$ cat src/rtl/pc_gen_if.sv
// Fetch-PC interface: redirect/stall/RAS controls into pc_gen, fetch PC back out.
// The slave modport is the PC generator; the master modport is the pipeline control side.
interface pc_gen_if #(
    parameter int XLEN = 32
);
    logic            stall_i;
    logic            trap_i;
    logic [XLEN-1:0] trap_vec_i;
    logic            flush_i;
    logic [XLEN-1:0] flush_pc_i;
    logic            br_sel_i;
    logic [XLEN-1:0] pc_bru_i;
    logic            call_i;
    logic            ret_i;
    logic [XLEN-1:0] pc_o;
    logic [XLEN-1:0] pc_four_o;
    logic            pc_valid_o;

    modport master (
        output stall_i, trap_i, trap_vec_i, flush_i, flush_pc_i,
               br_sel_i, pc_bru_i, call_i, ret_i,
        input  pc_o, pc_four_o, pc_valid_o
    );

    modport slave (
        input  stall_i, trap_i, trap_vec_i, flush_i, flush_pc_i,
               br_sel_i, pc_bru_i, call_i, ret_i,
        output pc_o, pc_four_o, pc_valid_o
    );
endinterface

$ cat src/rtl/pc_gen.sv
// Fetch program-counter generator with BOOT/RUN sequencing and an optional
// circular return-address stack, built only when PC_GEN_RAS_EN is defined.
module pc_gen #(
    parameter int              XLEN         = 32,
    parameter logic [XLEN-1:0] RESET_VECTOR = '0,
    parameter int              RAS_DEPTH    = 4
) (
    input logic     clk_i,
    input logic     rst_ni,
    pc_gen_if.slave bus
);
    typedef enum logic {BOOT, RUN} state_t;

    state_t          state_q, state_d;
    logic [XLEN-1:0] pc_q, pc_d, pc_four;
    logic            ras_hit;
    logic [XLEN-1:0] ras_top;

    assign pc_four        = pc_q + XLEN'(4);
    assign bus.pc_o       = pc_q;
    assign bus.pc_four_o  = pc_four;
    assign bus.pc_valid_o = (state_q == RUN);

`ifdef PC_GEN_RAS_EN
    localparam int PTR_W = (RAS_DEPTH > 1) ? $clog2(RAS_DEPTH) : 1;

    logic [XLEN-1:0] ras_q [RAS_DEPTH];
    logic [PTR_W-1:0] ptr_q, top_idx;
    logic [PTR_W:0]   cnt_q;
    logic             ras_act, ras_empty, do_push, do_pop, do_swap;

    // ptr_q is the next free slot; once full it points at the oldest entry,
    // so a further push overwrites it in place.
    assign top_idx   = ptr_q - PTR_W'(1);
    assign ras_empty = (cnt_q == '0);
    assign ras_act   = (state_q == RUN) && !bus.stall_i && !bus.flush_i && !bus.trap_i;
    assign do_swap   = ras_act && bus.call_i && bus.ret_i && !ras_empty;
    assign do_push   = ras_act && bus.call_i && !do_swap;
    assign do_pop    = ras_act && bus.ret_i && !bus.call_i && !ras_empty;
    assign ras_hit   = bus.ret_i && !ras_empty;
    assign ras_top   = ras_q[top_idx];

    always_ff @(posedge clk_i) begin
        if (do_push) begin
            ras_q[ptr_q] <= pc_four;
        end else if (do_swap) begin
            ras_q[top_idx] <= pc_four;
        end
    end

    always_ff @(posedge clk_i or negedge rst_ni) begin
        if (!rst_ni) begin
            ptr_q <= '0;
            cnt_q <= '0;
        end else if (bus.flush_i || bus.trap_i) begin
            ptr_q <= '0;
            cnt_q <= '0;
        end else if (do_push) begin
            ptr_q <= ptr_q + PTR_W'(1);
            if (cnt_q != (PTR_W+1)'(RAS_DEPTH)) begin
                cnt_q <= cnt_q + (PTR_W+1)'(1);
            end
        end else if (do_pop) begin
            ptr_q <= top_idx;
            cnt_q <= cnt_q - (PTR_W+1)'(1);
        end
    end
`else
    assign ras_hit = 1'b0;
    assign ras_top = '0;
`endif

    always_comb begin
        state_d = RUN;
        pc_d    = pc_q;
        if (state_q == BOOT) begin
            pc_d = RESET_VECTOR;
        end else if (bus.trap_i) begin
            pc_d = bus.trap_vec_i;
        end else if (bus.flush_i) begin
            pc_d = bus.flush_pc_i;
        end else if (bus.stall_i) begin
            pc_d = pc_q;
        end else if (bus.br_sel_i) begin
            pc_d = bus.pc_bru_i;
        end else if (ras_hit) begin
            pc_d = ras_top;
        end else begin
            pc_d = pc_four;
        end
    end

    always_ff @(posedge clk_i or negedge rst_ni) begin
        if (!rst_ni) begin
            state_q <= BOOT;
            pc_q    <= RESET_VECTOR;
        end else begin
            state_q <= state_d;
            pc_q    <= {pc_d[XLEN-1:2], 2'b00};
        end
    end
endmodule

$ cat src/flat_wrapper.sv
// flat-port wrapper written by rule: the top's interface ports become plain ports
module pc_gen_flat 
#(
    parameter int              XLEN         = 32,
    parameter logic [XLEN-1:0] RESET_VECTOR = '0,
    parameter int              RAS_DEPTH    = 4
)
  (clk_i, rst_ni, bus_stall_i, bus_trap_i, bus_trap_vec_i, bus_flush_i, bus_flush_pc_i, bus_br_sel_i, bus_pc_bru_i, bus_call_i, bus_ret_i, bus_pc_o, bus_pc_four_o, bus_pc_valid_o);
  pc_gen_if #(.XLEN(XLEN)) bus_i ();
  input logic clk_i;
  input logic rst_ni;
  input wire logic [$bits(bus_i.stall_i)-1:0] bus_stall_i;
  input wire logic [$bits(bus_i.trap_i)-1:0] bus_trap_i;
  input wire logic [$bits(bus_i.trap_vec_i)-1:0] bus_trap_vec_i;
  input wire logic [$bits(bus_i.flush_i)-1:0] bus_flush_i;
  input wire logic [$bits(bus_i.flush_pc_i)-1:0] bus_flush_pc_i;
  input wire logic [$bits(bus_i.br_sel_i)-1:0] bus_br_sel_i;
  input wire logic [$bits(bus_i.pc_bru_i)-1:0] bus_pc_bru_i;
  input wire logic [$bits(bus_i.call_i)-1:0] bus_call_i;
  input wire logic [$bits(bus_i.ret_i)-1:0] bus_ret_i;
  output wire logic [$bits(bus_i.pc_o)-1:0] bus_pc_o;
  output wire logic [$bits(bus_i.pc_four_o)-1:0] bus_pc_four_o;
  output wire logic [$bits(bus_i.pc_valid_o)-1:0] bus_pc_valid_o;
  assign bus_i.stall_i = bus_stall_i;
  assign bus_i.trap_i = bus_trap_i;
  assign bus_i.trap_vec_i = bus_trap_vec_i;
  assign bus_i.flush_i = bus_flush_i;
  assign bus_i.flush_pc_i = bus_flush_pc_i;
  assign bus_i.br_sel_i = bus_br_sel_i;
  assign bus_i.pc_bru_i = bus_pc_bru_i;
  assign bus_i.call_i = bus_call_i;
  assign bus_i.ret_i = bus_ret_i;
  assign bus_pc_o = bus_i.pc_o;
  assign bus_pc_four_o = bus_i.pc_four_o;
  assign bus_pc_valid_o = bus_i.pc_valid_o;
  pc_gen #(.XLEN(XLEN), .RESET_VECTOR(RESET_VECTOR), .RAS_DEPTH(RAS_DEPTH)) u_core (.clk_i(clk_i), .rst_ni(rst_ni), .bus(bus_i));
endmodule
$ cat config.mk
export PLATFORM = asap7
export DESIGN_NAME = pc_gen_flat
export DESIGN_NICKNAME = d
export VERILOG_FILES = /design/src/rtl/pc_gen_if.sv /design/src/rtl/pc_gen.sv /design/src/flat_wrapper.sv
export SDC_FILE = /design/constraint.sdc
export NUM_CORES = 1
export LEC_CHECK = 0
export BUFFER_PORTS_ARGS = -buffer_cell BUFx2_ASAP7_75t_R
export CORE_MARGIN = 1.2
export CORE_UTILIZATION = 33
export CORNER = BC
export DETAILED_ROUTE_END_ITERATION = 10
export GPL_TIMING_DRIVEN = 0
export PLACE_DENSITY = 0.69
export SLEW_MARGIN = 15
export SYNTH_ARGS = -nofsm -noshare
export SYNTH_HDL_FRONTEND = slang
export SYNTH_SLANG_ARGS = --single-unit
$ cat constraint.sdc
# times in ps, capacitances in fF
create_clock -name clk_i -period 262 [get_ports clk_i]
set_input_delay 52.4 -clock clk_i [delete_from_list [all_inputs] [get_ports clk_i]]
set_output_delay 52.4 -clock clk_i [all_outputs]
set_load 1 [all_outputs]
## Word level (Yosys, flattened, before mapping)

Index checks and enable logic that the tools add are counted.

| word-level totals | value |
|---|---|
| bits in registers | 31 |
| bits in latches | 0 |
| memory bits (writable) | 0 |
| ROM bits | 0 |
| input port bits | 104 |
| logic and storage cells | 9 |
| memories | 0 |

| operators by class | value |
|---|---|
| $add $sub $neg | 1 |
| multiply operators | 0 |
| divide/modulo/power cells | 0 |
| magnitude comparators | 0 |
| eq/ne operators | 1 |
| shift operators | 0 |
| multiplexer cells | 5 |
| bitwise operators | 0 |
| reduce and logical (&&, ||, !) cells | 0 |

Operator list:

| kind | number |
|---|---|
| 32-bit 2-to-1 mux | 5 |
| 32-bit by 3-bit adder with 32-bit output, second input constant | 1 |
| 4-bit inequality test, second input constant | 1 |

## Logic depth before layout (Yosys ltp)

Gate-level depths: netlist (run 1).

| depth | value |
|---|---|
| word-level depth | 6 |
| gate-level depth with buffers | 8 |
| depth with buffers taken out | 6 |

## Least setup slack after synthesis (run 1)

Ideal clock, no wire load.

| timing path | value |
|---|---|
| path type | flip-flop to output port |
| from | reg u_core.pc_q[2], in the netlist u_core.bus.pc_o[2] |
| to | out bus_pc_four_o[25] |
| arrival | 199.8 ps |
| path slack | 9.8 ps |
| cell stages (with the launch flop) | 7 |
| buffers on the path | 2 |
| cells stage by stage | DFFASRHQNx1 OR5x1 BUFx6f OR3x1 BUFx3 NOR3x1 XNOR2x2 |

| between the ends | value |
|---|---|
| cells in the longest elaborated chain, start to end | 1 |

Ends and longest elaborated chain:

| what | RTL line | RTL |
|---|---|---|
| from (decl) | pc_gen.sv:15 | `logic [XLEN-1:0] pc_q, pc_d, pc_four;` |
| from (signal assigned) | pc_gen.sv:99 | `pc_q <= {pc_d[XLEN-1:2], 2'b00};` |
| 32-bit by 3-bit adder with 32-bit output | pc_gen.sv:19 | `assign pc_four = pc_q + XLEN'(4);` |
| to (decl) | flat_wrapper.sv:22 | `output wire logic [$bits(bus_i.pc_four_o)-1:0] bus_pc_four_o;` |

No other way between the ends.

## Worst setup path after layout (run 1)

| timing path | value |
|---|---|
| from | reg u_core.pc_q[5], in the netlist u_core.bus.pc_o[5] |
| to | out bus_pc_four_o[20] |

The elaborated chain is that of the path after synthesis.

==> results of run 1 <==
==> worst min-delay path by stage <==
stage	end	startpoint	cells past startpoint	slack, ps
after floorplan	u_core.bus.pc_o[10]$_DFFE_PN0P_	rst_ni	0	35
after global placement	u_core.bus.pc_o[6]$_DFFE_PN0P_	u_core.bus.pc_o[6]$_DFFE_PN0P_	2	57
after detailed placement	u_core.bus.pc_o[6]$_DFFE_PN0P_	u_core.bus.pc_o[6]$_DFFE_PN0P_	2	58
after CTS	u_core.bus.pc_o[12]$_DFFE_PN0P_	bus_trap_vec_i[12]	2	26
after global routing	u_core.bus.pc_o[12]$_DFFE_PN0P_	bus_trap_vec_i[12]	2	25
final	u_core.bus.pc_o[12]$_DFFE_PN0P_	bus_trap_vec_i[12]	2	26
==> cells by family after synthesis <==
| kind of cell | after synthesis |
|---|---|
| and+or+nand+nor | 99 |
| buffers and inverters | 64 |
| other | 2 |
| AOI/OAI and AO/OA | 141 |
| DFF | 31 |
| xor gates and xnor gates | 14 |
==> Yosys cell counts, types with 2 or more instances <==
cell and number:
AO21x1_ASAP7_75t_R 50, INVx1_ASAP7_75t_R 34, DFFASRHQNx1_ASAP7_75t_R 31, AND2x2_ASAP7_75t_R 27
BUFx2_ASAP7_75t_R 27, OA21x2_ASAP7_75t_R 23, AO32x1_ASAP7_75t_R 21, AO221x1_ASAP7_75t_R 19
OR4x1_ASAP7_75t_R 18, OR3x1_ASAP7_75t_R 15, OR2x2_ASAP7_75t_R 13, XNOR2x2_ASAP7_75t_R 12
AND3x1_ASAP7_75t_R 9, OA211x2_ASAP7_75t_R 9, OAI21x1_ASAP7_75t_R 8, NOR2x1_ASAP7_75t_R 7
AOI21x1_ASAP7_75t_R 6, OR5x1_ASAP7_75t_R 3, BUFx6f_ASAP7_75t_R 2, NAND2x1_ASAP7_75t_R 2
==> final cells by class <==
class / instances / area (um^2) / area share, %
plain buffers: 29 / 2.26 / 3.61
clock buffers: 8 / 0.889 / 1.42
inverters: 34 / 1.49 / 2.38
multi-input cells: 254 / 27.4 / 43.7
flip-flops and latches: 31 / 11.8 / 18.8
well taps: 82 / 2.39 / 3.82
tie cells: 36 / 1.57 / 2.52
repair buffers: 189 / 14.9 / 23.8
==> through the flow <==
step | setup TNS, ps | hold WS, ps
final | -623 | 26.4
after global routing | -717 | 25.2
after CTS | -615 | 26.1
after detailed placement | -85.2 | 57.6
after global placement | -81.0 | 56.6
after floorplan | 0 | 35.5
==> layer usage <==
metal | track usage (%) | vias to the layer above | wire [um]
M6 | 0 | 2 | 0
M4 | 5.11 | 91 | 270
M2 | 21.4 | 2509 | 550
M5 | 3.79 | 6 | 95
M7 | 0 | - | 0
M1 | - | 1720 | -
M3 | 20.5 | 487 | 778
==> power by group through the flow <==
stage / clock network, uW / registers (uW) / logic (uW)
after floorplan: 0 / 162 / 133
after global placement: 0 / 165 / 218
after detailed placement: 0 / 165 / 219
after CTS: 145 / 159 / 233
after global routing: 151 / 159 / 250
final: 147 / 158 / 241
==> sequential cells by signal, indices dropped and copies added, names as in the netlist <==
| signal | count |
|---|---|
| u_core.bus.pc_o | 30 |
| u_core.bus.pc_valid_o | 1 |
==> worst reg2reg max path, stage delays in order (launching register included) <==
cell and delay (ps):
DFFASRHQNx1_ASAP7_75t_R 50, OR5x1_ASAP7_75t_R 43, OR3x2_ASAP7_75t_R 35, BUFx6f_ASAP7_75t_R 21, NOR3x2_ASAP7_75t_R 11, BUFx6f_ASAP7_75t_R 15
BUFx3_ASAP7_75t_R 13, NOR2x1_ASAP7_75t_R 7, OR4x1_ASAP7_75t_R 26, AO32x1_ASAP7_75t_R 23
==> what timing repair did <==
item                                    4_1_cts  5_1_grt
gates cloned                                  0        0
endpoints found under the setup margin       23       24
setup buffers                                20       13
pin swaps                                    20       15
gates resized for setup                      23       10
==> qor.log, run 1 <==
INFO  sta            worst_slew_margin_rel=66.7%
INFO  setup_path     worstPathCellList=OR5x1 -> OR4x1 -> BUFx6f -> OR3x1 -> NAND2x1 -> AND2x2 -> BUFx3
INFO  placement      placed_cells_incl_taps=623
INFO  synthesis      post_synth_and_or_nand_nor_area_fraction=21.7%
INFO  sta            unrepaired_setup_endpoints_after_global_routing=yes
INFO  final_layout   flow.area_growth_from_synthesis=46.9%
INFO  synthesis      synth.top_cell.area_share=27.6%
INFO  setup_path     regToRegSetupSlack=16ps
INFO  power_and_ir_drop p_total=545uW
INFO  setup_path     setup.worst_path.start_class=flip-flop
INFO  synthesis      synth-seq-cells=31
INFO  floorplanning  design.die.area=190um^2
INFO  sta            maxClockFrequency=3.34GHz
INFO  setup_path     critPathSlowestCell=DFFASRHQNx1_ASAP7_75t_R
INFO  clock_tree     buffer_depth_of_the_longest_clock_path=2
INFO  synthesis      synth_comb_area_leader=compound AO/OA/AOI/OAI gates
INFO  floorplanning  floorplan.rows=41
INFO  floorplanning  core-area=125um^2
INFO  setup_path     cp-endpoint=bus_pc_four_o[20]
INFO  grt            wire_length_of_the_first_global_routing_pass=2460um
INFO  routing        drt_iter0_drc=132
INFO  setup_path     startpoint=u_core.bus.pc_o[5]$_DFFE_PN0P_
INFO  routing        drt-total-wl=1700um
INFO  placement      dpl-instance-area=57.9um^2
INFO  setup_path     critical_path_required=210ps
INFO  synthesis      post_synth_inst_count=351
INFO  floorplanning  die_width=13.8um
INFO  floorplanning  initial_utilization=34.1%
INFO  setup_path     critical_path_fanout_max=6
INFO  power_and_ir_drop power.share.sequential=29.0%
INFO  setup_path     critPathTopFamily=simple AND/OR/NAND/NOR gates
INFO  setup_path     crit-reg2reg-capture=u_core.bus.pc_o[25]$_DFFE_PN0P_
INFO  sta            fin_worst_skew=2.59ps
INFO  placement      gp_routability_congestion=0.603
INFO  synthesis      async_flop_share=100%
INFO  clock_tree     numCtsBuffers=5
INFO  synthesis      synthDistinctLibCells=35
INFO  run_status     status=finished, violations left
INFO  final_layout   share_of_cells_above_drive_strength_1=55.6%
INFO  grt            grt.total_usage=10.4%
INFO  final_layout   design_area=62.6um^2
INFO  sta            fin_ws=-37.4ps
INFO  clock_tree     cts_hold_repair.buffers=0
INFO  setup_path     critical_path.endpoint_type=output port
INFO  synthesis      synth.yosys.warnings=1
INFO  power_and_ir_drop switching_part_of_the_total=34.6%
INFO  synthesis      synth-xor-area-share=5.30%
INFO  synthesis      synth_area_leaders=DFFASRHQNx1_ASAP7_75t_R (28%), AO21x1_ASAP7_75t_R (10%), AO221x1_ASAP7_75t_R (6.5%)
INFO  setup_path     r2r-start=u_core.bus.pc_o[5]$_DFFE_PN0P_
INFO  power_and_ir_drop pwr-share-comb=44.1%
INFO  floorplanning  die-height=13.8um
INFO  worst_hold_path worst_hold_path_type=in -> reg
INFO  grt            grt_start_max_net_pins=32
INFO  power_and_ir_drop leakagePower=0.0371uW
INFO  grt            gr-total-overflow=0
INFO  synthesis      dominantRegCellSynth=DFFASRHQNx1_ASAP7_75t_R
INFO  synthesis      synthesized_area_fraction_occupied_by_ao_oa_aoi_and_oai_cells=36.3%
INFO  synthesis      syn-mean-instance-area=0.121um^2
INFO  sta            crit_share_post_route=114%
INFO  power_and_ir_drop power-per-cell-area=8710nW/um^2
INFO  placement      port_buffers=156
INFO  final_layout   instances_no_fill=663
INFO  routing        vias_per_cell=7.26
INFO  routing        route.detailed.drc=0
INFO  sta            tightest_slew=107ps
INFO  sta            final_hold_violation_count=0
INFO  power_and_ir_drop switchingPower=189uW
INFO  grt            via_count_of_the_first_global_routing_pass=4449
INFO  setup_path     crit_type=reg -> out
INFO  setup_path     worst-path-stages=7
INFO  sta            setup-violations-final=25
INFO  synthesis      cell_area_synth=42.6um^2
INFO  final_layout   diode_insertion_count_for_antenna_repair=0
INFO  synthesis      synth_sequential_area_ratio=27.6%
INFO  clock_tree     clk_transition_reported_paths=16ps
INFO  clock_tree     cts_sinks=31
INFO  placement      detailedPlace.worstSlack=-22.2ps
INFO  setup_path     critical-path-max-stage-delay=50ps
INFO  clock_tree     cts-htree-levels=2
INFO  final_layout   final_net_count=684
INFO  setup_path     worst_case_reg_to_reg_path_depth=9
INFO  routing        detailedRoute.firstPassIterationCount=4
INFO  setup_path     worstPathArrival=247ps
INFO  power_and_ir_drop clockPowerShare=26.9%
INFO  synthesis      synth.largest_area_cell=DFFASRHQNx1_ASAP7_75t_R
INFO  final_layout   final_common_cell=BUFx2_ASAP7_75t_R
INFO  synthesis      area_share_of_fa_ha_maj_cells_after_synthesis=0%
INFO  run            maxCapViolations=0
INFO  final_layout   layout_common_cells=BUFx2_ASAP7_75t_R (163), AO21x1_ASAP7_75t_R (50), BUFx3_ASAP7_75t_R (50)
INFO  sta            drv_slew=0
INFO  final_layout   core_util_final=50.1%
INFO  power_and_ir_drop ir_drop=4650uV
INFO  run_status     failed_checks=setup timing
INFO  clock_tree     clkLatencyLatePin=42ps
INFO  setup_path     timing.critical_path.buf_inv=2
INFO  clock_tree     cts_root_buf=BUFx4_ASAP7_75t_R
INFO  routing        via_count=4815
INFO  power_and_ir_drop p_int=356uW
INFO  final_layout   fill_cells=697
INFO  placement      dp_hpwl=1300um
INFO  routing        routedWlPerCell=2.56um
INFO  sta            min_period=299ps
INFO  routing        ant_nets=0
INFO  floorplanning  num_io_pins=169
INFO  clock_tree     cts_tree=done
(Power assumes the default switching activity.)
==> run 2: changes to the inputs <==
- CTS_BUF_LIST: not set -> BUFx16f_ASAP7_75t_R
==> run 2 against run 1 <==
- the flow still finishes with violations (setup timing)
- clock power is 78% higher
- worst setup slack improved by 13 ps
- final cell count rose by 0.45%
- clock skew down 0.28 ps
- core utilization rose by 0.83 points
- wire length rose by 1.0%
- non-clock buffer count increased by 3
- hold slack gained 12 ps
- critical path depth unchanged
==> qor.log, run 2 (synthesized netlist as in run 1, its figures left out) <==
INFO  placement      dp_hpwl=1300um [unchanged]
INFO  sta            final_hold_violation_count=0 [unchanged]
INFO  power_and_ir_drop power-per-cell-area=10400nW/um^2 [was 8710 nW/um^2]
INFO  routing        vias_per_cell=7.33 [was 7.26]
INFO  floorplanning  core-area=125um^2 [unchanged]
INFO  final_layout   instances_no_fill=666 [was 663]
INFO  placement      dpl-instance-area=57.9um^2 [unchanged]
INFO  final_layout   diode_insertion_count_for_antenna_repair=0 [unchanged]
INFO  run_status     failed_checks=setup timing [unchanged]
INFO  clock_tree     cts-htree-levels=2 [unchanged]
INFO  setup_path     critical_path_required=210ps [about the same]
INFO  worst_hold_path worst_hold_path_type=in -> reg [unchanged]
INFO  sta            crit_share_post_route=109% [was 114%]
INFO  placement      placed_cells_incl_taps=623 [unchanged]
INFO  clock_tree     cts_sinks=31 [unchanged]
INFO  power_and_ir_drop ir_drop=6950uV [was 4650 uV]
INFO  final_layout   fill_cells=693 [was 697]
INFO  final_layout   flow.area_growth_from_synthesis=49.3% [was 46.9%]
INFO  routing        ant_nets=0 [unchanged]
INFO  run            maxCapViolations=0 [unchanged]
INFO  routing        route.detailed.drc=0 [unchanged]
INFO  power_and_ir_drop leakagePower=0.0382uW [was 0.0371 uW]
INFO  run_status     status=finished, violations left [unchanged]
INFO  sta            final.setup.tns=-307ps [was -623 ps]
INFO  floorplanning  num_io_pins=169 [unchanged]
INFO  routing        detailedRoute.firstPassIterationCount=4 [unchanged]
INFO  clock_tree     buffer_depth_of_the_longest_clock_path=2 [unchanged]
INFO  floorplanning  initial_utilization=34.1% [unchanged]
INFO  placement      gp_routability_congestion=0.603 [unchanged]
INFO  setup_path     critical_path_fanout_max=6 [unchanged]
INFO  sta            maxClockFrequency=3.49GHz [was 3.34 GHz]
INFO  sta            setup-violations-final=22 [was 25]
INFO  grt            grt_start_max_net_pins=32 [unchanged]
INFO  routing        via_count=4885 [was 4815]
INFO  final_layout   final_common_cell=BUFx2_ASAP7_75t_R [unchanged]
INFO  sta            worst_slew_margin_rel=66.1% [was 66.7%]
INFO  final_layout   largest_register_ff_count=30 [unchanged]
INFO  clock_tree     clkLatencyLatePin=32ps [was 42 ps]
INFO  clock_tree     cts_root_buf=BUFx16f_ASAP7_75t_R [was BUFx4_ASAP7_75t_R]
INFO  sta            min_period=286ps [was 299 ps]
INFO  sta            tightest_slew=109ps [was 107 ps]
INFO  setup_path     crit_type=reg -> out [unchanged]
INFO  routing        routedLengthm2=556um [was 550 um]
INFO  final_layout   final_net_count=687 [was 684]
INFO  routing        routedWlPerCell=2.57um [was 2.56 um]
INFO  clock_tree     cts_hold_repair.buffers=0 [unchanged]
INFO  grt            grt.total_usage=10.4% [about the same]
INFO  sta            unrepaired_setup_endpoints_after_global_routing=yes [unchanged]
INFO  sta            fin_worst_skew=2.32ps [was 2.59 ps]
INFO  grt            wire_length_of_the_first_global_routing_pass=2480um [was 2460 um]
INFO  clock_tree     numCtsBuffers=5 [unchanged]
INFO  routing        drt_iter0_drc=135 [was 132]
INFO  placement      port_buffers=156 [unchanged]
INFO  final_layout   layout_common_cells=BUFx2_ASAP7_75t_R (163), BUFx3_ASAP7_75t_R (52), AO21x1_ASAP7_75t_R (50) [was BUFx2_ASAP7_75t_R (163), AO21x1_ASAP7_75t_R (50), BUFx3_ASAP7_75t_R (50)]
INFO  floorplanning  die_width=13.8um [unchanged]
INFO  routing        wl_m3=784um [was 778 um]
INFO  floorplanning  design.die.area=190um^2 [unchanged]
INFO  final_layout   share_of_cells_above_drive_strength_1=55.5% [was 55.6%]
INFO  routing        drt-total-wl=1710um [was 1700 um]
INFO  setup_path     worstPathArrival=234ps [was 247 ps]
INFO  routing        wire_length_on_m4=270um [unchanged]
INFO  floorplanning  floorplan.rows=41 [unchanged]
INFO  setup_path     critical_path.endpoint_type=output port [unchanged]
INFO  setup_path     setup.worst_path.start_class=flip-flop [unchanged]
INFO  clock_tree     clk_transition_reported_paths=9ps [was 16 ps]
INFO  sta            fin_ws=-24.2ps [was -37.4 ps]
INFO  grt            via_count_of_the_first_global_routing_pass=4443 [was 4449]
INFO  floorplanning  die-height=13.8um [unchanged]
INFO  clock_tree     cts_tree=done [unchanged]
INFO  final_layout   design_area=63.6um^2 [was 62.6 um^2]
INFO  grt            gr-total-overflow=0 [unchanged]
INFO  sta            drv_slew=0 [unchanged]
run 2: cell type report:
class / instances / area [um^2] / area share [%]
timing repair buffer: 192 / 15.0 / 23.6
inverter: 34 / 1.49 / 2.34
clock inverter: 3 / 0.146 / 0.229
buffer: 29 / 2.26 / 3.55
tap: 82 / 2.39 / 3.76
sequential: 31 / 11.8 / 18.5
tie: 36 / 1.57 / 2.47
multi-input combinational: 254 / 27.4 / 43.0
clock buffer: 5 / 1.60 / 2.52
run 2: critical path: stages (launching register included):
cell                     delay, ps
DFFASRHQNx1_ASAP7_75t_R         48
OR5x1_ASAP7_75t_R               40
OR4x1_ASAP7_75t_R               31
BUFx6f_ASAP7_75t_R              16
OR3x1_ASAP7_75t_R               25
NAND2x1_ASAP7_75t_R             10
AND2x2_ASAP7_75t_R              17
BUFx3_ASAP7_75t_R               12
run 2: final timing paths:
kind | slack [ps] | startpoint | cells past startpoint | to
setup / recovery | -24 | u_core.bus.pc_o[5]$_DFFE_PN0P_ | 7 | bus_pc_four_o[20]
hold / removal | 38 | bus_trap_vec_i[12] | 2 | u_core.bus.pc_o[12]$_DFFE_PN0P_
setup reg to reg | 19 | u_core.bus.pc_o[5]$_DFFE_PN0P_ | 9 | u_core.bus.pc_o[25]$_DFFE_PN0P_
hold reg to reg | 59 | u_core.bus.pc_o[4]$_DFFE_PN0P_ | 2 | u_core.bus.pc_o[4]$_DFFE_PN0P_
max in group asynchronous | 202 | rst_ni | 1 | u_core.bus.pc_o[13]$_DFFE_PN0P_
min in group asynchronous | 39 | rst_ni | 1 | u_core.bus.pc_o[28]$_DFFE_PN0P_
run 2: timing repair:
action / 4_1_cts / 5_1_grt
pin swaps: 20 / 20
gates resized for setup: 23 / 7
endpoints found under the setup margin: 21 / 23
setup buffers: 18 / 18
endpoints found under the hold margin: 0 / 0
run 2: report_power, final:
part	switching (uW)	total (uW)	internal [uW]	leakage [uW]
registers	16.5	159	143	0.00339
logic	107	243	135	0.0331
clock network	85.0	261	176	0.00170
total	209	663	454	0.0382
run 2: stage by stage:
step	hold WS, ps	util, %	power, uW	worst slack (ps)
floorplan	35.5	-	295	9.82
global placement	56.6	46.3	383	-21.7
detailed placement	57.6	46.3	384	-22.2
CTS	36.5	49.5	653	-27.8
global route	37.5	50.9	678	-28.5
finish	38.3	50.9	663	-24.2
run 2: metal layers:
metal  up-vias  track usage, %
M7           -               0
M6           2               0
M5           6            4.04
M4          98            5.07
M3         516            20.5
M2        2537            21.6
M1        1726               -
==> run 3: changes to the inputs <==
- GPL_TIMING_DRIVEN: 0 -> not set
==> run 3 against run 2 <==
- the flow still finishes with violations (setup timing)
- wire length down 11%
- clock power about the same
- critical path type unchanged
- clock skew up 0.29 ps
- largest cell class unchanged
- global-route usage is 0.97 points lower
- count of clock-buffer cells in the layout did not move
- cell area fell by 2.0%
==> qor.log, run 3 (synthesized netlist as in run 1, its figures left out) <==
INFO  run_status     status=finished, violations left [unchanged]
INFO  run_status     failed_checks=setup timing [unchanged]
INFO  sta            min_period=278ps [was 286 ps]
INFO  setup_path     crit_type=reg -> out [unchanged]
INFO  clock_tree     cts-htree-levels=2 [unchanged]
INFO  routing        drt-total-wl=1530um [was 1710 um]
INFO  clock_tree     cts_hold_repair.buffers=0 [unchanged]
INFO  clock_tree     clk_transition_reported_paths=8ps [was 9 ps]
INFO  sta            tightest_slew=110ps [was 109 ps]
INFO  setup_path     critical-path-max-stage-delay=44ps [was 48 ps]
INFO  floorplanning  floorplan.rows=41 [unchanged]
INFO  setup_path     worst_case_reg_to_reg_path_depth=8 [was 9]
INFO  sta            drv_slew=0 [unchanged]
INFO  sta            fin_ws=-15.7ps [was -24.2 ps]
INFO  clock_tree     clkLatencyLatePin=32ps [about the same]
INFO  sta            maxClockFrequency=3.60GHz [was 3.49 GHz]
INFO  sta            final.setup.tns=-150ps [was -307 ps]
INFO  setup_path     critical_path.endpoint_type=output port [unchanged]
INFO  final_layout   largest_register_ff_count=30 [unchanged]
INFO  routing        via_count=4650 [was 4885]
INFO  final_layout   instances_no_fill=650 [was 666]
INFO  worst_hold_path hold_path_cell_cnt=2 [unchanged]
INFO  placement      detailedPlace.worstSlack=12.5ps [was -22.2 ps]
INFO  clock_tree     cts_tree=done [unchanged]
INFO  setup_path     crit-reg2reg-capture=u_core.bus.pc_o[23]$_DFFE_PN0P_ [was u_core.bus.pc_o[25]$_DFFE_PN0P_]
INFO  floorplanning  die_width=13.8um [unchanged]
INFO  setup_path     critical_path_fanout_max=12 [was 6]
INFO  grt            grt.total_usage=9.46% [was 10.4%]
INFO  power_and_ir_drop ir_drop=6800uV [was 6950 uV]
INFO  placement      gp_routability_congestion=0.576 [was 0.603]
INFO  floorplanning  design.die.area=190um^2 [unchanged]
INFO  setup_path     worstPathCellList=OR5x1 -> OR3x1 -> BUFx6f -> OR3x1 -> XNOR2x2 -> BUFx3 [was OR5x1 -> OR4x1 -> BUFx6f -> OR3x1 -> NAND2x1 -> AND2x2 -> BUFx3]
INFO  sta            final_hold_violation_count=0 [unchanged]
INFO  worst_hold_path worst_hold_startpoint=bus_trap_vec_i[12] [unchanged]
INFO  sta            fin_worst_skew=2.60ps [was 2.32 ps]
INFO  sta            unrepaired_setup_endpoints_after_global_routing=yes [unchanged]
INFO  grt            via_count_of_the_first_global_routing_pass=4282 [was 4443]
INFO  setup_path     worstPathArrival=225ps [was 234 ps]
INFO  routing        drt_iter0_drc=131 [was 135]
INFO  floorplanning  num_io_pins=169 [unchanged]
INFO  sta            worst_slew_margin_rel=65.7% [was 66.1%]
INFO  setup_path     regToRegSetupSlack=22ps [was 19 ps]
INFO  sta            setup-violations-final=19 [was 22]
INFO  final_layout   final_common_cell=BUFx2_ASAP7_75t_R [unchanged]
INFO  worst_hold_path hold_end=u_core.bus.pc_o[12]$_DFFE_PN0P_ [unchanged]
INFO  routing        ant_nets=0 [unchanged]
INFO  setup_path     critPathMostFrequentCell=OR3x1_ASAP7_75t_R
INFO  routing        routedWlPerCell=2.36um [was 2.57 um]
INFO  placement      port_buffers=156 [unchanged]
INFO  power_and_ir_drop leakagePower=0.0369uW [was 0.0382 uW]
INFO  setup_path     critPathSlowestCell=OR5x1_ASAP7_75t_R [was DFFASRHQNx1_ASAP7_75t_R]
INFO  clock_tree     numCtsBuffers=5 [unchanged]
INFO  setup_path     critical_path_required=210ps [about the same]
INFO  grt            grt_start_max_net_pins=33 [was 32]
INFO  routing        vias_per_cell=7.15 [was 7.33]
INFO  setup_path     r2r-start=u_core.bus.pc_o[5]$_DFFE_PN0P_ [unchanged]
INFO  grt            wire_length_of_the_first_global_routing_pass=2290um [was 2480 um]
INFO  final_layout   layout_common_cells=BUFx2_ASAP7_75t_R (138), BUFx3_ASAP7_75t_R (63), AO21x1_ASAP7_75t_R (50) [was BUFx2_ASAP7_75t_R (163), BUFx3_ASAP7_75t_R (52), AO21x1_ASAP7_75t_R (50)]
INFO  run            maxCapViolations=0 [unchanged]
INFO  floorplanning  die-height=13.8um [unchanged]
INFO  routing        route.detailed.drc=0 [unchanged]
INFO  floorplanning  initial_utilization=34.1% [unchanged]
INFO  worst_hold_path worst_hold_path_type=in -> reg [unchanged]
INFO  setup_path     setup.worst_path.start_class=flip-flop [unchanged]
INFO  sta            crit_share_post_route=106% [was 109%]
INFO  floorplanning  core-area=125um^2 [unchanged]
INFO  clock_tree     cts_sinks=31 [unchanged]
INFO  placement      placed_cells_incl_taps=618 [was 623]
INFO  clock_tree     buffer_depth_of_the_longest_clock_path=2 [unchanged]
INFO  final_layout   final_net_count=671 [was 687]
INFO  final_layout   core_util_final=49.9% [was 50.9%]
INFO  final_layout   share_of_cells_above_drive_strength_1=54.2% [was 55.5%]
INFO  placement      dp_hpwl=1170um [was 1300 um]
INFO  clock_tree     cts_root_buf=BUFx16f_ASAP7_75t_R [unchanged]
INFO  grt            gr-total-overflow=0 [unchanged]
INFO  power_and_ir_drop power-per-cell-area=10600nW/um^2 [was 10400 nW/um^2]
INFO  final_layout   diode_insertion_count_for_antenna_repair=0 [unchanged]
INFO  routing        detailedRoute.firstPassIterationCount=4 [unchanged]
INFO  final_layout   flow.area_growth_from_synthesis=46.3% [was 49.3%]
==> run 3: worst max-delay path by stage <==
stage                                              start  depth (start not counted)                end
final                     u_core.bus.pc_o[5]$_DFFE_PN0P_                          6  bus_pc_four_o[17]
after CTS                 u_core.bus.pc_o[4]$_DFFE_PN0P_                          7  bus_pc_four_o[31]
after detailed placement  u_core.bus.pc_o[4]$_DFFE_PN0P_                          6  bus_pc_four_o[20]
after global placement    u_core.bus.pc_o[4]$_DFFE_PN0P_                          6  bus_pc_four_o[20]
after floorplan           u_core.bus.pc_o[2]$_DFFE_PN0P_                          6  bus_pc_four_o[25]
after global routing      u_core.bus.pc_o[2]$_DFFE_PN0P_                          6  bus_pc_four_o[20]
==> run 3: power by group <==
group	total [uW]	internal, uW	leakage (uW)	switching [uW]
Combinational	242	136	0.0318	106
Clock	261	176	0.00171	84.5
Sequential	157	143	0.00339	14.1
==> run 3: repair_timing <==
| item | CTS | global route |
|---|---|---|
| pin swaps | 9 | 14 |
| setup endpoints to repair | 20 | 23 |
| resized for setup | 19 | 6 |
| setup buffers | 16 | 8 |
==> run 3: area by class of cell <==
cell class | instances | area (um^2)
Fill cell | 673 | 62.6
Multi-Input combinational cell | 254 | 27.2
Timing Repair Buffer | 205 | 16.2
Sequential cell | 31 | 11.8
Tap cell | 82 | 2.39
Clock buffer | 5 | 1.60
Tie cell | 36 | 1.57
Inverter | 34 | 1.49
Clock inverter | 3 | 0.160
==> run 3: metal layers <==
metal | up-vias | track usage [%] | routed length, um
M1 | 1694 | - | -
M2 | 2418 | 20.6 | 537
M3 | 444 | 18.0 | 684
M6 | 0 | 0 | 0
M4 | 92 | 4.49 | 224
M5 | 2 | 3.40 | 86
M7 | - | 0 | 0
==> run 3: worst max-delay path: cells and delay by family, from the launching register on <==
| kind | cells | cell delay [ps] |
|---|---|---|
| AND/OR/NAND/NOR | 3 | 95 |
| flip-flops | 1 | 42 |
| XOR/XNOR | 1 | 23 |
| buffers and inverters | 2 | 31 |
==> run 3: through the flow <==
stage	cell area, um^2	total power, uW	hold slack [ps]
6_report	62.4	659	37.6
5_1_grt	62.4	677	36.8
4_1_cts	61.5	654	36.6
3_5_place_dp	57.8	386	59.2
3_3_place_gp	57.8	385	57.5
2_1_floorplan	44.1	295	35.5
